### src/rtl/alu_seq.sv
// Sequential ALU: single-cycle arithmetic/logic/shift ops with registered result and flags,
// plus iterative unsigned multiply (shift-add) and divide (restoring) behind start/busy/done.
module alu_seq #(
    parameter int unsigned WIDTH = 8,
    parameter int unsigned SHW   = $clog2(WIDTH)
) (
    input  logic             i_CLK,
    input  logic             i_RST,
    input  logic             i_Start,
    input  logic [4:0]       i_ALUOp,
    input  logic [WIDTH-1:0] i_Data1,
    input  logic [WIDTH-1:0] i_Data2,
    output logic [WIDTH-1:0] o_Result,
    output logic [WIDTH-1:0] o_ResultHi,
    output logic             o_Busy,
    output logic             o_Done,
    output logic             o_Z,
    output logic             o_S,
    output logic             o_C,
    output logic             o_OF
);

    localparam logic [4:0] OpPd1  = 5'd0;
    localparam logic [4:0] OpPd2  = 5'd1;
    localparam logic [4:0] OpAdd  = 5'd2;
    localparam logic [4:0] OpSub  = 5'd3;
    localparam logic [4:0] OpAdc  = 5'd4;
    localparam logic [4:0] OpSbb  = 5'd5;
    localparam logic [4:0] OpAnd  = 5'd6;
    localparam logic [4:0] OpOr   = 5'd7;
    localparam logic [4:0] OpXor  = 5'd8;
    localparam logic [4:0] OpNot  = 5'd9;
    localparam logic [4:0] OpShl  = 5'd10;
    localparam logic [4:0] OpShr  = 5'd11;
    localparam logic [4:0] OpSar  = 5'd12;
    localparam logic [4:0] OpRol  = 5'd13;
    localparam logic [4:0] OpRor  = 5'd14;
    localparam logic [4:0] OpMulu = 5'd15;
    localparam logic [4:0] OpDivu = 5'd16;

    localparam logic [SHW:0] CntInit = (SHW+1)'(WIDTH);
    localparam logic [SHW:0] CntOne  = (SHW+1)'(1);

    typedef enum logic [1:0] {StIdle, StMul, StDiv} state_e;

    state_e           state_q;
    logic [WIDTH-1:0] hi_q, lo_q, opnd_q;
    logic [SHW:0]     cnt_q;

    // Shifter: counts >= WIDTH are flagged separately, so only the low SHW bits steer the shift.
    logic [SHW-1:0]   sh_amt;
    logic             sh_big;
    logic [WIDTH:0]   shl_ext, shr_ext, sar_ext;
    logic [WIDTH-1:0] rol_res, ror_res;

    assign sh_amt  = i_Data2[SHW-1:0];
    assign sh_big  = |(i_Data2 >> SHW);
    assign shl_ext = {1'b0, i_Data1} << sh_amt;
    assign shr_ext = {i_Data1, 1'b0} >> sh_amt;
    assign sar_ext = $signed({i_Data1, 1'b0}) >>> sh_amt;
    assign rol_res = WIDTH'(({i_Data1, i_Data1} << sh_amt) >> WIDTH);
    assign ror_res = WIDTH'({i_Data1, i_Data1} >> sh_amt);

    logic [WIDTH:0]   sum;
    logic [WIDTH-1:0] sc_res, sc_hi;
    logic             sc_z, sc_s, sc_c, sc_of, sc_zs;

    always_comb begin
        sum    = '0;
        sc_res = '0;
        sc_hi  = '0;
        sc_c   = o_C;
        sc_of  = o_OF;
        sc_zs  = 1'b1;
        case (i_ALUOp)
            OpPd1: begin sc_res = i_Data1; sc_zs = 1'b0; end
            OpPd2: begin sc_res = i_Data2; sc_zs = 1'b0; end
            OpNot: begin sc_res = ~i_Data1; sc_zs = 1'b0; end
            OpAdd, OpAdc: begin
                sum    = {1'b0, i_Data1} + {1'b0, i_Data2}
                       + {{WIDTH{1'b0}}, (i_ALUOp == OpAdc) & o_C};
                sc_res = sum[WIDTH-1:0];
                sc_c   = sum[WIDTH];
                sc_of  = (i_Data1[WIDTH-1] == i_Data2[WIDTH-1])
                         && (sum[WIDTH-1] != i_Data1[WIDTH-1]);
            end
            OpSub, OpSbb: begin
                sum    = {1'b0, i_Data1} - {1'b0, i_Data2}
                       - {{WIDTH{1'b0}}, (i_ALUOp == OpSbb) & o_C};
                sc_res = sum[WIDTH-1:0];
                sc_c   = sum[WIDTH];
                sc_of  = (i_Data1[WIDTH-1] != i_Data2[WIDTH-1])
                         && (sum[WIDTH-1] != i_Data1[WIDTH-1]);
            end
            OpAnd: begin sc_res = i_Data1 & i_Data2; sc_c = 1'b0; sc_of = 1'b0; end
            OpOr:  begin sc_res = i_Data1 | i_Data2; sc_c = 1'b0; sc_of = 1'b0; end
            OpXor: begin sc_res = i_Data1 ^ i_Data2; sc_c = 1'b0; sc_of = 1'b0; end
            OpShl: begin
                if (sh_big) begin
                    sc_res = '0;
                    sc_c   = 1'b0;
                end else if (sh_amt != '0) begin
                    sc_res = shl_ext[WIDTH-1:0];
                    sc_c   = shl_ext[WIDTH];
                end else begin
                    sc_res = i_Data1;
                end
                sc_of = sc_res[WIDTH-1] ^ i_Data1[WIDTH-1];
            end
            OpShr: begin
                if (sh_big) begin
                    sc_res = '0;
                    sc_c   = 1'b0;
                end else if (sh_amt != '0) begin
                    sc_res = shr_ext[WIDTH:1];
                    sc_c   = shr_ext[0];
                end else begin
                    sc_res = i_Data1;
                end
                sc_of = sc_res[WIDTH-1] ^ i_Data1[WIDTH-1];
            end
            OpSar: begin
                if (sh_big) begin
                    sc_res = {WIDTH{i_Data1[WIDTH-1]}};
                    sc_c   = i_Data1[WIDTH-1];
                end else if (sh_amt != '0) begin
                    sc_res = sar_ext[WIDTH:1];
                    sc_c   = sar_ext[0];
                end else begin
                    sc_res = i_Data1;
                end
                sc_of = sc_res[WIDTH-1] ^ i_Data1[WIDTH-1];
            end
            // WIDTH is a power of two, so the low SHW count bits are already n mod WIDTH.
            OpRol: begin
                if (sh_amt != '0) begin
                    sc_res = rol_res;
                    sc_c   = rol_res[0];
                end else begin
                    sc_res = i_Data1;
                end
                sc_of = sc_res[WIDTH-1] ^ i_Data1[WIDTH-1];
            end
            OpRor: begin
                if (sh_amt != '0) begin
                    sc_res = ror_res;
                    sc_c   = ror_res[WIDTH-1];
                end else begin
                    sc_res = i_Data1;
                end
                sc_of = sc_res[WIDTH-1] ^ i_Data1[WIDTH-1];
            end
            // Only reached with a zero divisor; non-zero divisors go to the iterative path.
            OpDivu: begin
                sc_res = '1;
                sc_hi  = i_Data1;
                sc_c   = 1'b0;
                sc_of  = 1'b1;
            end
            default: sc_zs = 1'b0;
        endcase
        sc_z = sc_zs ? (sc_res == '0) : o_Z;
        sc_s = sc_zs ? sc_res[WIDTH-1] : o_S;
    end

    // One iteration step of each multi-cycle operation.
    logic [WIDTH:0]   mul_sum, div_sh;
    logic [WIDTH-1:0] mul_hi_n, mul_lo_n, div_hi_n, div_lo_n, div_diff;
    logic             div_ge;

    assign mul_sum  = {1'b0, hi_q} + {1'b0, {WIDTH{lo_q[0]}} & opnd_q};
    assign mul_hi_n = mul_sum[WIDTH:1];
    assign mul_lo_n = {mul_sum[0], lo_q[WIDTH-1:1]};
    assign div_sh   = {hi_q, lo_q[WIDTH-1]};
    assign div_ge   = div_sh >= {1'b0, opnd_q};
    assign div_diff = WIDTH'(div_sh - {1'b0, opnd_q});
    assign div_hi_n = div_ge ? div_diff : div_sh[WIDTH-1:0];
    assign div_lo_n = {lo_q[WIDTH-2:0], div_ge};

    always_ff @(posedge i_CLK or posedge i_RST) begin
        if (i_RST) begin
            state_q    <= StIdle;
            hi_q       <= '0;
            lo_q       <= '0;
            opnd_q     <= '0;
            cnt_q      <= '0;
            o_Result   <= '0;
            o_ResultHi <= '0;
            o_Busy     <= 1'b0;
            o_Done     <= 1'b0;
            o_Z        <= 1'b0;
            o_S        <= 1'b0;
            o_C        <= 1'b0;
            o_OF       <= 1'b0;
        end else begin
            o_Done <= 1'b0;
            case (state_q)
                StIdle: begin
                    if (i_Start) begin
                        if (i_ALUOp == OpMulu) begin
                            opnd_q  <= i_Data1;
                            lo_q    <= i_Data2;
                            hi_q    <= '0;
                            cnt_q   <= CntInit;
                            o_Busy  <= 1'b1;
                            state_q <= StMul;
                        end else if (i_ALUOp == OpDivu && i_Data2 != '0) begin
                            opnd_q  <= i_Data2;
                            lo_q    <= i_Data1;
                            hi_q    <= '0;
                            cnt_q   <= CntInit;
                            o_Busy  <= 1'b1;
                            state_q <= StDiv;
                        end else begin
                            o_Result   <= sc_res;
                            o_ResultHi <= sc_hi;
                            o_Z        <= sc_z;
                            o_S        <= sc_s;
                            o_C        <= sc_c;
                            o_OF       <= sc_of;
                            o_Done     <= 1'b1;
                        end
                    end
                end
                StMul: begin
                    hi_q  <= mul_hi_n;
                    lo_q  <= mul_lo_n;
                    cnt_q <= cnt_q - CntOne;
                    if (cnt_q == CntOne) begin
                        o_Result   <= mul_lo_n;
                        o_ResultHi <= mul_hi_n;
                        o_C        <= |mul_hi_n;
                        o_OF       <= |mul_hi_n;
                        o_Z        <= ~|{mul_hi_n, mul_lo_n};
                        o_S        <= mul_hi_n[WIDTH-1];
                        o_Busy     <= 1'b0;
                        o_Done     <= 1'b1;
                        state_q    <= StIdle;
                    end
                end
                StDiv: begin
                    hi_q  <= div_hi_n;
                    lo_q  <= div_lo_n;
                    cnt_q <= cnt_q - CntOne;
                    if (cnt_q == CntOne) begin
                        o_Result   <= div_lo_n;
                        o_ResultHi <= div_hi_n;
                        o_C        <= 1'b0;
                        o_OF       <= 1'b0;
                        o_Z        <= ~|div_lo_n;
                        o_S        <= div_lo_n[WIDTH-1];
                        o_Busy     <= 1'b0;
                        o_Done     <= 1'b1;
                        state_q    <= StIdle;
                    end
                end
                default: state_q <= StIdle;
            endcase
        end
    end

endmodule

### config.mk
export PLATFORM = ihp-sg13g2
export DESIGN_NAME = alu_seq
export DESIGN_NICKNAME = d
export VERILOG_FILES = /design/src/rtl/alu_seq.sv
export SDC_FILE = /design/constraint.sdc
export NUM_CORES = 1
export LEC_CHECK = 0
export ABC_CLOCK_PERIOD_IN_PS = 2000
export BUFFER_PORTS_ARGS = -buffer_cell sg13g2_buf_4
export CORE_MARGIN = 20
export CORE_UTILIZATION = 45
export CTS_BUF_LIST = sg13g2_buf_4
export CTS_CLUSTER_DIAMETER = 120
export DETAILED_ROUTE_END_ITERATION = 12
export GPL_ROUTABILITY_DRIVEN = 0
export PLACE_DENSITY = 0.71
export RECOVER_POWER = 25
export SLEW_MARGIN = 30
export SYNTH_ARGS = -nofsm -noshare
export SYNTH_HDL_FRONTEND = slang
export SYNTH_SLANG_ARGS = --single-unit
### constraint.sdc
create_clock -name i_CLK -period 2 [get_ports i_CLK]
set_clock_uncertainty 0.05 [all_clocks]
set_input_delay 0.4 -clock i_CLK [delete_from_list [all_inputs] [get_ports i_CLK]]
set_output_delay 0.4 -clock i_CLK [all_outputs]
set_load 0.05 [all_outputs]
### ihp-sg13g2_excerpts/config.mk
# From ihp-sg13g2/config.mk (excerpt)
# The design's config.mk overrides what is set with ?=.
export DONT_USE_CELLS += \
sg13g2_lgcp_1 \
sg13g2_sighold \
sg13g2_slgcp_1 \
sg13g2_dfrbp_2
export MIN_ROUTING_LAYER    ?= Metal2
export MAX_ROUTING_LAYER    ?= Metal5
### ihp-sg13g2_excerpts/tech.lef
# From ihp-sg13g2/lef/sg13g2_tech.lef (excerpt)
LAYER Metal2
  TYPE ROUTING ;
  DIRECTION VERTICAL ;
  PITCH 0.48 ;
  WIDTH 0.20 ;
END Metal2
LAYER Metal3
  TYPE ROUTING ;
  DIRECTION HORIZONTAL ;
  PITCH 0.42 ;
  WIDTH 0.20 ;
END Metal3
LAYER Metal4
  TYPE ROUTING ;
  DIRECTION VERTICAL ;
  PITCH 0.48 ;
  WIDTH 0.20 ;
END Metal4
LAYER Metal5
  TYPE ROUTING ;
  DIRECTION HORIZONTAL ;
  PITCH 0.42 ;
  WIDTH 0.20 ;
END Metal5
# From ihp-sg13g2/lef/sg13g2_stdcell.lef (excerpt)
SITE CoreSite
  CLASS CORE ;
  SIZE 0.48 BY 3.78 ;
END CoreSite
### ihp-sg13g2_excerpts/setRC.tcl
# From ihp-sg13g2/setRC.tcl (excerpt)
# kohm/um and pF/um, for estimates until the routed wires are extracted.
set_layer_rc -layer Metal2 -resistance 2.53519E-03 -capacitance 1.69121E-04
set_layer_rc -layer Metal3 -resistance 1.54329E-03 -capacitance 1.82832E-04
set_layer_rc -layer Metal4 -resistance 6.31424E-04 -capacitance 1.66454E-04
set_layer_rc -layer Metal5 -resistance 6.84051E-04 -capacitance 8.57431E-05
set_wire_rc -signal -resistance 2.07259E-03 -capacitance 1.73072E-04
set_wire_rc -clock -resistance 2.48603E-03 -capacitance 1.44812E-04
### ihp-sg13g2_excerpts/cells.lib
/* Excerpt of the cell library that the flow read, with its values unchanged. Cells: for some kinds
   of gate, the type with the most instances after synthesis (run 1). Some cells of the worst setup
   path after layout (run 1) are included. Delay tables are given for some arcs of that path, cut to
   the rows and columns near its slews and loads. Of an arc's conditions, only those that set its
   delay on the path are kept. Everything else is left out. */
/* ihp-sg13g2/lib/sg13g2_stdcell_typ_1p20V_25C.lib */
library (sg13g2_stdcell_typ_1p20V_25C) {
  delay_model : table_lookup;
  capacitive_load_unit (1,pf);
  leakage_power_unit : "1pW";
  time_unit : "1ns";
  voltage_unit : "1V";
  nom_temperature : 25;
  nom_voltage : 1.2;
  operating_conditions (sg13g2_stdcell_typ_1p20V_25C) {
    process : 1;
    temperature : 25;
    voltage : 1.2;
  }
  lu_table_template (TIMING_DELAY_7x7ds1) {
    variable_1 : input_net_transition;
    variable_2 : total_output_net_capacitance;
  }
  cell (sg13g2_a21oi_1) {
    area : 9.072;
    cell_leakage_power : 114.477;
    pin (Y) {
      direction : "output";
      function : "!((A1*A2)+B1)";
      timing () {
        related_pin : "A2";
        timing_sense : negative_unate;
        timing_type : combinational;
        cell_rise (TIMING_DELAY_7x7ds1) {
          index_1 ("0.0186, 0.0966");
          index_2 ("0.001, 0.0234");
          values ( \
            "0.0549455, 0.186451", \
            "0.0831245, 0.219637" \
          );
        }
      }
    }
    pin (A1) {
      direction : "input";
      capacitance : 0.00301392;
    }
    pin (A2) {
      direction : "input";
      capacitance : 0.00304949;
    }
    pin (B1) {
      direction : "input";
      capacitance : 0.00287829;
    }
  }
  cell (sg13g2_and4_1) {
    area : 14.5152;
    pin (X) {
      direction : "output";
      function : "(A*B*C*D)";
      timing () {
        related_pin : "D";
        timing_sense : positive_unate;
        timing_type : combinational;
        cell_rise (TIMING_DELAY_7x7ds1) {
          index_1 ("0.0966, 0.174");
          index_2 ("0.001, 0.0234, 0.039");
          values ( \
            "0.167619, 0.250848, 0.296248", \
            "0.188147, 0.272422, 0.317811" \
          );
        }
      }
    }
    pin (A) {
      direction : "input";
      capacitance : 0.00236977;
    }
    pin (B) {
      direction : "input";
      capacitance : 0.00249579;
    }
    pin (C) {
      direction : "input";
      capacitance : 0.00249119;
    }
    pin (D) {
      direction : "input";
      capacitance : 0.00249915;
    }
  }
  cell (sg13g2_buf_1) {
    area : 7.2576;
    cell_leakage_power : 110.317;
    pin (X) {
      direction : "output";
      function : "A";
    }
    pin (A) {
      direction : "input";
      capacitance : 0.00226339;
    }
  }
  cell (sg13g2_buf_8) {
    area : 23.5872;
    pin (X) {
      direction : "output";
      function : "A";
      timing () {
        related_pin : "A";
        timing_sense : positive_unate;
        timing_type : combinational;
        cell_fall (TIMING_DELAY_7x7ds1) {
          index_1 ("0.0186, 0.0966, 0.174");
          index_2 ("0.001, 0.1872");
          values ( \
            "0.0630408, 0.128584", \
            "0.100198, 0.166951", \
            "0.124937, 0.193854" \
          );
        }
      }
    }
    pin (A) {
      direction : "input";
      capacitance : 0.00856578;
    }
  }
  cell (sg13g2_mux2_1) {
    area : 18.144;
    pin (X) {
      direction : "output";
      function : "(!S*A0)+(S*A1)";
      timing () {
        related_pin : "S";
        timing_sense : negative_unate;
        timing_type : combinational;
        when : "(A0 * !A1)";
        cell_fall (TIMING_DELAY_7x7ds1) {
          index_1 ("0.174, 0.3294");
          index_2 ("0.001, 0.0234, 0.039");
          values ( \
            "0.193266, 0.259153, 0.295551", \
            "0.223782, 0.289763, 0.326061" \
          );
        }
      }
    }
    pin (A0) {
      direction : "input";
      capacitance : 0.00278055;
    }
    pin (A1) {
      direction : "input";
      capacitance : 0.00288461;
    }
    pin (S) {
      direction : "input";
      capacitance : 0.00505031;
    }
  }
  cell (sg13g2_nand2_1) {
    area : 7.2576;
    cell_leakage_power : 81.2456;
    pin (Y) {
      direction : "output";
      function : "!(A*B)";
    }
    pin (A) {
      direction : "input";
      capacitance : 0.00288593;
    }
    pin (B) {
      direction : "input";
      capacitance : 0.00297812;
    }
  }
  cell (sg13g2_nor2_1) {
    area : 7.2576;
    cell_leakage_power : 82.9235;
    pin (Y) {
      direction : "output";
      function : "!(A+B)";
    }
    pin (A) {
      direction : "input";
      capacitance : 0.00304068;
    }
    pin (B) {
      direction : "input";
      capacitance : 0.00291906;
    }
  }
  cell (sg13g2_o21ai_1) {
    area : 9.072;
    cell_leakage_power : 126.64;
    pin (Y) {
      direction : "output";
      function : "!((A1+A2)*B1)";
    }
    pin (A1) {
      direction : "input";
      capacitance : 0.00337155;
    }
    pin (A2) {
      direction : "input";
      capacitance : 0.0033406;
    }
    pin (B1) {
      direction : "input";
      capacitance : 0.00320963;
    }
  }
  cell (sg13g2_or4_1) {
    area : 14.5152;
    pin (X) {
      direction : "output";
      function : "(A+B+C+D)";
      timing () {
        related_pin : "C";
        timing_sense : positive_unate;
        timing_type : combinational;
        cell_fall (TIMING_DELAY_7x7ds1) {
          index_1 ("0.0186, 0.0966, 0.174");
          index_2 ("0.001, 0.0234");
          values ( \
            "0.166238, 0.252877", \
            "0.191865, 0.279143", \
            "0.213231, 0.301363" \
          );
        }
      }
    }
    pin (A) {
      direction : "input";
      capacitance : 0.00258785;
    }
    pin (B) {
      direction : "input";
      capacitance : 0.00249715;
    }
    pin (C) {
      direction : "input";
      capacitance : 0.00246439;
    }
    pin (D) {
      direction : "input";
      capacitance : 0.00238229;
    }
  }
}
# ---- Cells and area after synthesis (run 1), for the excerpt's cell types
# cell count total_area_um2
set synth_cell_usage {}
lappend synth_cell_usage {o21ai_1 100 907.2}
lappend synth_cell_usage {nand2_1 94 682.2}
lappend synth_cell_usage {nor2_1 83 602.4}
lappend synth_cell_usage {a21oi_1 80 725.8}
lappend synth_cell_usage {buf_1 75 544.3}
lappend synth_cell_usage {mux2_1 50 907.2}
lappend synth_cell_usage {or4_1 12 174.2}
lappend synth_cell_usage {and4_1 10 145.2}
lappend synth_cell_usage {buf_8 4 94.3}
lappend synth_cell_usage {{types not in the excerpt (25)} 519 7815.1}
lappend synth_cell_usage {{all cells} 1027 12597.8}

# ---- Slew, load and delay along the final worst setup path (run 1)
# Extracted parasitics: loads include the wires, and delays are computed at the effective capacitance, not at the whole load.
dict set report layout_launch {
  path_kind {input to register}
  input_arrival_ns 0.4000
}
# cell pins edges input_wire_delay_ns input_slew_ns fanout load_pF cell_delay_ns
set layout_path_arcs {}
lappend layout_path_arcs {buf_4 A->X fall->fall 0.0001 0.0002 7 0.0395 0.0799}
lappend layout_path_arcs {buf_8 A->X fall->fall 0.0005 0.0430 8 0.0534 0.0928}
lappend layout_path_arcs {inv_1 A->Y fall->rise 0.0010 0.0349 4 0.0155 0.0694}
lappend layout_path_arcs {buf_1 A->X rise->rise 0.0001 0.0714 7 0.0538 0.2224}
lappend layout_path_arcs {mux2_1 S->X rise->fall 0.0008 0.2237 2 0.0172 0.2503}
lappend layout_path_arcs {a21oi_1 A2->Y fall->rise 0.0005 0.0770 2 0.0151 0.1609}
lappend layout_path_arcs {nand3_1 A->Y rise->fall 0.0001 0.1480 2 0.0109 0.1507}
lappend layout_path_arcs {or4_1 C->X fall->fall 0.0002 0.1261 1 0.0078 0.2267}
lappend layout_path_arcs {nor4_2 D->Y fall->rise 0.0001 0.0562 1 0.0060 0.1044}
lappend layout_path_arcs {and4_1 D->X rise->rise 0.0000 0.1250 1 0.0047 0.1891}
lappend layout_path_arcs {or3_1 C->X rise->rise 0.0000 0.0466 1 0.0024 0.0736}
dict set report layout_capture {
  arrival_ns 2.0236
  required_ns 2.0710
  slack_ns 0.0474
}

==> results.json, run 1 <==
{
  "fp.dieW_um": 207.3,
  "clk_path_buf_depth": 2,
  "viasPerCell": 6.788,
  "wl_metal2_mm": 17.07,
  "pwr-share-seq_pct": 42.5,
  "yosys.area.top_type": "dfrbpq_1",
  "critPathMaxFanout": 8,
  "reg2reg_to": "o_ResultHi[0]",
  "syn_inst": 1027,
  "hp-start": "o_OF",
  "ys_top_cells_by_count": "o21ai_1, nand2_1, nor2_1",
  "hpwl_mm": 29.93,
  "peakVddDrop_v": 0.006534,
  "holdWs_ns": 0.2576,
  "grt_overflow": 0,
  "hold_path_class": "reg -> reg",
  "fin_nets": 1325,
  "cts_tree": "done",
  "cp-end-kind": "register",
  "synth_seq_cells": 52,
  "wl_metal4_mm": 3.278,
  "post-place-ws_ns": -0.1714,
  "clock_power_share_pct": 9.0,
  "avgSynthCellArea_um2": 12.27,
  "clk_latency_ns": 0.23,
  "design_power_total_mw": 4.473,
  "drtIter0Drc": 641,
  "cp-start-kind": "input pin",
  "antenna_found_initial": 0,
  "insertedDiodeCount": 0,
  "switching_share_pct": 36.47,
  "layout-drive-gt1-share_pct": 11.20,
  "crit_start": "i_Data2[0]",
  "drv_slew": 0,
  "status": "completed",
  "cts_buffers": 9,
  "grt_pass1_wl_mm": 55.30,
  "path_class": "in -> reg",
  "wl_metal3_mm": 15.24,
  "drv_fanout": 0,
  "cts_sinks": 52,
  "fin_ws_ns": 0.04741,
  "seq_area_frac_synth_pct": 20.22,
  "switchingPower_mw": 1.631,
  "worstRegToRegCells": 11,
  "io_buffers": 45,
  "cts-root-buf": "buf_4",
  "wirelength_mm": 35.65,
  "grt_max_degree": 9,
  "timing.final.crit_share_pct": 97.63,
  "worst_ep_arrival_time_ns": 2.02,
  "synth_nets": 1051,
  "critical-path-max-stage-delay_ns": 0.25,
  "dieArea_um2": 42980,
  "drt-wirelength-per-cell_um": 27.36,
  "drtAntennaViolNets": 0,
  "leakage_nw": 811.3,
  "track_usage_pct": 10.95,
  "synth_top_area_share_pct": 20.22,
  "vias": 8845,
  "first_pass_iters": 5,
  "synth_area_um2": 12600,
  "cp_cell_sequence": "buf_4, buf_8, inv_1, buf_1, mux2_1, a21oi_1, nand3_1, or4_1, nor4_2, and4_1, or3_1",
  "pwr_density_cell_nw_per_um2": 292.7,
  "rows": 43,
  "ios": 46,
  "synth.distinct_cells": 34,
  "cts.hold.buffers_added": 0,
  "holdPathEnd": "o_OF",
  "fp.dieH_um": 207.3,
  "top_layer_used": "Metal5",
  "synth_flop_cell": "dfrbpq_1",
  "max_freq_mhz": 512.1,
  "synth_most_common_cell": "o21ai_1",
  "drc": 0,
  "worstPathRequired_ns": 2.07,
  "area_growth_pct": 21.27,
  "timing.rr.start": "opnd_q[0]",
  "finalCriticalPeriod_ns": 1.953,
  "grt_pass1_vias": 8549,
  "internal_power_mw": 2.841,
  "coreArea_um2": 27150,
  "ys_warn_count": 1,
  "reg2reg_slack_ns": 0.12,
  "synth_area_leaders": "dfrbpq_1, mux2_1, o21ai_1, a21oi_1, nand2_1",
  "finalSetupTns_ns": 0,
  "critPathSlowestCell": "mux2_1",
  "worst_pin_slew_ns": 0.3200,
  "initial_core_util_pct": 46.40,
  "clk_pin_slew_ns": 0.05,
  "setup_viol": 0,
  "maxCapViolCount": 0,
  "tapCellCount": 0,
  "hold_depth": 2,
  "combPwrFrac_pct": 48.6,
  "cts-htree-levels": 3,
  "hold_violations": 0,
  "fillers": 1625,
  "relSlewSlack_pct": 87.24
}
[metal layers]
metal,vias to the layer above,GRT usage (%)
Metal1,4289,-
Metal4,15,0.9502
Metal2,4052,27.69
Metal3,489,16.51
Metal5,-,0
[metrics by stage]
stage	cell area, µm²	std cells	util, %
after CTS	15160	1292	55.84
after global placement	15010	1279	55.28
after detailed placement	15010	1279	55.28
after global routing	15280	1303	56.28
after floorplan	12610	1027	-
final	15280	1303	56.28
[worst max-delay path: cells and delay by family]
family                 cells  cell delay (ns)
AND/OR/NAND/NOR            5             0.74
buffers and inverters      4             0.46
multiplexers               1             0.25
AO/OA/AOI/OAI              1             0.16
[final cells by class]
type / count / area (µm²) / area share, %
clock inverter: 4 / 21.77 / 0.1425
multi-input combinational: 823 / 8887 / 58.16
inverter: 46 / 250.4 / 1.639
clock buffer: 9 / 130.6 / 0.8550
sequential: 52 / 2547 / 16.67
timing repair buffer: 369 / 3442 / 22.53
[power groups by stage]
stage | registers [mW] | logic, mW | clock network (mW)
2_1_floorplan | 1.95 | 1.44 | 0
3_3_place_gp | 1.91 | 2.08 | 0
3_5_place_dp | 1.92 | 2.11 | 0
4_1_cts | 1.90 | 2.13 | 0.405
5_1_grt | 1.93 | 2.36 | 0.445
6_report | 1.90 | 2.17 | 0.401
[flip-flops by register name, summed over array words and instances (netlist names)]
name / cells
o_ResultHi: 8
hi_q: 8
state_q: 2
o_Z: 1
o_Busy: 1
cnt_q: 4
o_Done: 1
o_S: 1
o_Result: 8
opnd_q: 8
lo_q: 8
o_OF: 1
o_C: 1
[logic make-up after synthesis]
group	after synthesis	synth area share (%)
xor+xnor	37	4.263
buf+inv	152	9.477
simple gates	458	33.37
flops	52	20.22
compound gates	264	21.23
mux	64	11.44
[worst max path at each step]
| stage | to | depth (start not counted) | slack, ns |
|---|---|---|---|
| global route | o_Z | 12 | -0.01 |
| CTS | o_Z | 11 | 0.05 |
| detailed placement | o_Z | 11 | -0.17 |
| floorplan | o_Z | 12 | 0.02 |
| global placement | o_Z | 11 | -0.16 |
| finish | o_Z | 11 | 0.05 |
[layout by cell type, fill, tap and decap left out, drive strengths merged]
cell type	n
nor2b	22
dfrbpq	52
nor3	43
nand4	30
and2	30
a22oi	36
or4	12
xor2	12
nor2	87
nand3	49
inv	50
dlygate4sd2	1
mux2	50
nand2	94
or2	12
o21ai	100
or3	10
and4	10
xnor2	25
nor4	22
nand2b	24
a221oi	23
buf	377
a21o	25
a21oi	80
nand3b	3
mux4	14
and3	10
[what timing repair did]
item	4_1_cts	5_1_grt
setup buffers	0	11
endpoints found under the setup margin	0	11
gates resized for setup	0	8
(Power assumes the default switching activity.)
==> run 2: changes to the inputs <==
--- a/config.mk
+++ b/config.mk
@@ -5,15 +5,15 @@
 export SDC_FILE = /design/constraint.sdc
 export NUM_CORES = 1
 export LEC_CHECK = 0
+export ABC_AREA = 1
 export ABC_CLOCK_PERIOD_IN_PS = 2000
 export BUFFER_PORTS_ARGS = -buffer_cell sg13g2_buf_4
-export CORE_MARGIN = 20
 export CORE_UTILIZATION = 45
 export CTS_BUF_LIST = sg13g2_buf_4
 export CTS_CLUSTER_DIAMETER = 120
 export DETAILED_ROUTE_END_ITERATION = 12
 export GPL_ROUTABILITY_DRIVEN = 0
-export PLACE_DENSITY = 0.71
+export PLACE_DENSITY = 0.72
 export RECOVER_POWER = 25
 export SLEW_MARGIN = 30
 export SYNTH_ARGS = -nofsm -noshare
==> constraint.sdc (replaced) <==
create_clock -name i_CLK -period 2 [get_ports i_CLK]
set_clock_uncertainty 0.05 [all_clocks]
set_input_delay 0.6 -clock i_CLK [delete_from_list [all_inputs] [get_ports i_CLK]]
set_output_delay 0.6 -clock i_CLK [all_outputs]
set_load 0.05 [all_outputs]
==> run 2 against run 1 <==
  * The flow now finishes with violations (setup timing)
  * Hold slack worse by 0.0019 ns
  * Flip-flop and latch count unchanged
  * Design area decreased by 11%
  * Global-route usage fell by 0.12 points
  * Clock power barely moved
  * Clock-buffer cell count is the same
  * Largest power group unchanged
  * First-iteration DRC count is 2.3% lower
==> results.json, run 2 <==
{
  "hold_path_class": "reg -> reg",
  "path_class": "in -> reg",
  "grt_max_degree": 9,
  "ios": 46,
  "first_pass_iters": 5,
  "drtAntennaViolNets": 0,
  "multi_input_area_um2": 6764,
  "drv_slew": 0,
  "max_freq_mhz": 488.9,
  "synthSimpleGateAreaFrac_pct": 36.87,
  "ys_top_cells_by_count": "nand2_1, nor2_1, inv_1",
  "yosys.area.top_type": "dfrbpq_1",
  "viasPerCell": 5.886,
  "synth_most_common_cell": "nand2_1",
  "synth_area_leaders": "dfrbpq_1, nand2_1, o21ai_1, a21oi_1, nor2_1",
  "maxCapViolCount": 0,
  "drv_fanout": 0,
  "cp-start-kind": "input pin",
  "reg2reg_to": "o_OF",
  "worst_pin_slew_ns": 0.2570,
  "status": "finished with violations",
  "grt_overflow": 0,
  "fin_nets": 1276,
  "worstRegToRegCells": 17,
  "dieArea_um2": 33990,
  "timing.rr.start": "lo_q[0]",
  "layout-drive-gt1-share_pct": 17.46,
  "insertedDiodeCount": 0,
  "holdWs_ns": 0.2557,
  "clk_latency_ns": 0.24,
  "post-place-ws_ns": -0.3696,
  "fin_ws_ns": -0.04561,
  "syn_inst": 923,
  "design_power_total_mw": 6.604,
  "cts_tree": "done",
  "layout.cells.non_filler": 1254,
  "path_common_cell": "nand2_2",
  "wl_metal3_mm": 11.03,
  "setup_viol": 4,
  "vias": 7381,
  "wl_metal4_mm": 2.566,
  "layout_common_cells": "buf_1, nand2_1, inv_1, o21ai_1, nor2_1",
  "grt_pass1_vias": 6755,
  "grt_setup_unrepaired": "yes",
  "antenna_found_initial": 0,
  "wirelength_mm": 27.75,
  "clk_path_buf_depth": 2,
  "io_buffers": 45,
  "crit_cells": 19,
  "synth_flop_cell": "dfrbpq_1",
  "cp_cell_sequence": "buf_16, inv_8, nor2_2, nand3_1, buf_4, nand2_2, nand3_1, a21oi_2, buf_2, a21oi_2, o21ai_1, nand4_1, nor2_2, nand2_2, nor2_2, nand2_2, nor2b_2, nand2_2, a21oi_2",
  "critPathTopFamily": "simple AND/OR/NAND/NOR gates",
  "synth.distinct_cells": 34,
  "critical-path-max-stage-delay_ns": 0.20,
  "cts_sinks": 52,
  "seq_area_um2": 2556,
  "tapCellCount": 0,
  "drtIter0Drc": 626,
  "fp.dieH_um": 184.4,
  "seq_area_frac_synth_pct": 25.38,
  "hold_depth": 2,
  "area_growth_pct": 34.76,
  "worst_ep_arrival_time_ns": 2.12,
  "fillers": 1304,
  "fin_area_um2": 13530,
  "drc": 0,
  "critPathBufInv": 4,
  "synthMuxAreaShare_pct": 0.5423,
  "peakVddDrop_v": 0.01297,
  "finalCriticalPeriod_ns": 2.046,
  "drt-wirelength-per-cell_um": 22.13,
  "synth_compound_area_share_pct": 23.02,
  "dpl_cell_area_um2": 12540,
  "cts_buffers": 9,
  "wl_metal2_mm": 14.10,
  "cts.hold.buffers_added": 0,
  "synth_top_area_share_pct": 25.38,
  "synth_xor_area_share_pct": 3.760,
  "hold_violations": 0,
  "coreArea_um2": 21940,
  "fp.dieW_um": 184.4,
  "reg2reg_slack_ns": 0.06,
  "hpwl_mm": 22.98,
  "cts-root-buf": "buf_4",
  "layout_commonest_cell": "buf_1",
  "cts-htree-levels": 3,
  "synth_comb_area_leader": "simple AND/OR/NAND/NOR gates",
  "synth_area_um2": 10040,
  "critPathSlowestCell": "nand4_1",
  "relSlewSlack_pct": 89.75,
  "finalSetupTns_ns": -0.09964,
  "synth_seq_cells": 52,
  "placed_cells": 1199,
  "grt_pass1_wl_mm": 42.93,
  "violations": "setup timing",
  "initial_core_util_pct": 45.77,
  "cp-endpoint": "o_Z",
  "cp-end-kind": "register",
  "avgSynthCellArea_um2": 10.88,
  "worstPathRequired_ns": 2.07,
  "leakage_nw": 589.0,
  "rows": 39,
  "final_util_pct": 61.67,
  "critPathMaxFanout": 5,
  "track_usage_pct": 10.83,
  "crit_start": "i_ALUOp[2]",
  "pwr_density_cell_nw_per_um2": 488.1,
  "clk_pin_slew_ns": 0.05,
  "ys_warn_count": 1,
  "synth_nets": 947,
  "timing.final.crit_share_pct": 102.3
}
==> run 2: changes by cell type in the layout (fill, tap and decap cells not counted), moves of 21 or more <==
cell / delta
a21oi_2: +21
nand2_1: +70
inv_1: +49
nand4_1: -21
nand2_2: +30
buf_1: +22
mux2_1: -47
nor3_1: -29
==> run 2: per-layer routing <==
layer	vias to the layer above	global-route usage [%]	part of all wire (%)
Metal5	-	0	0.19
Metal4	4	0.5033	9.2
Metal3	376	15.54	40
Metal2	3257	28.81	51
Metal1	3744	-	-
==> run 2: final cells by class <==
| class | count | area share, % |
|---|---|---|
| repair buffers | 367 | 25.21 |
| inverters | 107 | 4.761 |
| multi-input cells | 715 | 50.00 |
| flip-flops and latches | 52 | 18.90 |
| clock inverters | 4 | 0.1609 |
| clock buffers | 9 | 0.9657 |
==> run 2: what timing repair did <==
action / CTS / global route
pin swaps: 32 / 47
gates resized for setup: 36 / 65
setup buffers: 23 / 21
setup endpoints to repair: 9 / 22
endpoints found under the hold margin: 0 / 0
==> run 2: cells by family after synthesis <==
logic type / count (synthesis)
xor gates and xnor gates: 26
and+or+nand+nor: 447
AOI/OAI and AO/OA: 239
muxes: 3
buffers and inverters: 156
DFF: 52
==> run 2: worst register-to-register path: stages, from the launching register on <==
cell and delay [ns]:
dfrbpq_2 0.22, nand2_1 0.07, xnor2_1 0.12, nand2_1 0.05, nand2_1 0.08, nand2_1 0.05, nand2_1 0.08, nand2_1 0.05
nand2_1 0.07, nand2_1 0.05, nand2_1 0.09, xnor2_1 0.14, nor3_1 0.14, nor2b_2 0.15, nand4_1 0.14, and2_1 0.14
nor2_1 0.07, a21oi_1 0.06
==> run 2: how the worst min path moves through the flow <==
| stage | start | endpoint | slack (ns) |
|---|---|---|---|
| global placement | cnt_q[3] | cnt_q[3] | 0.24 |
| finish | cnt_q[3] | cnt_q[3] | 0.26 |
| detailed placement | o_ResultHi[7] | o_ResultHi[7] | 0.25 |
| floorplan | cnt_q[3] | cnt_q[3] | 0.23 |
| CTS | cnt_q[3] | cnt_q[3] | 0.26 |
| global route | o_ResultHi[7] | o_ResultHi[7] | 0.27 |
==> run 2: power breakdown <==
group          internal, mW  switching [mW]
Combinational          1.58            2.20
Clock                 0.172           0.231
Sequential             2.15           0.272
Total                  3.90            2.70
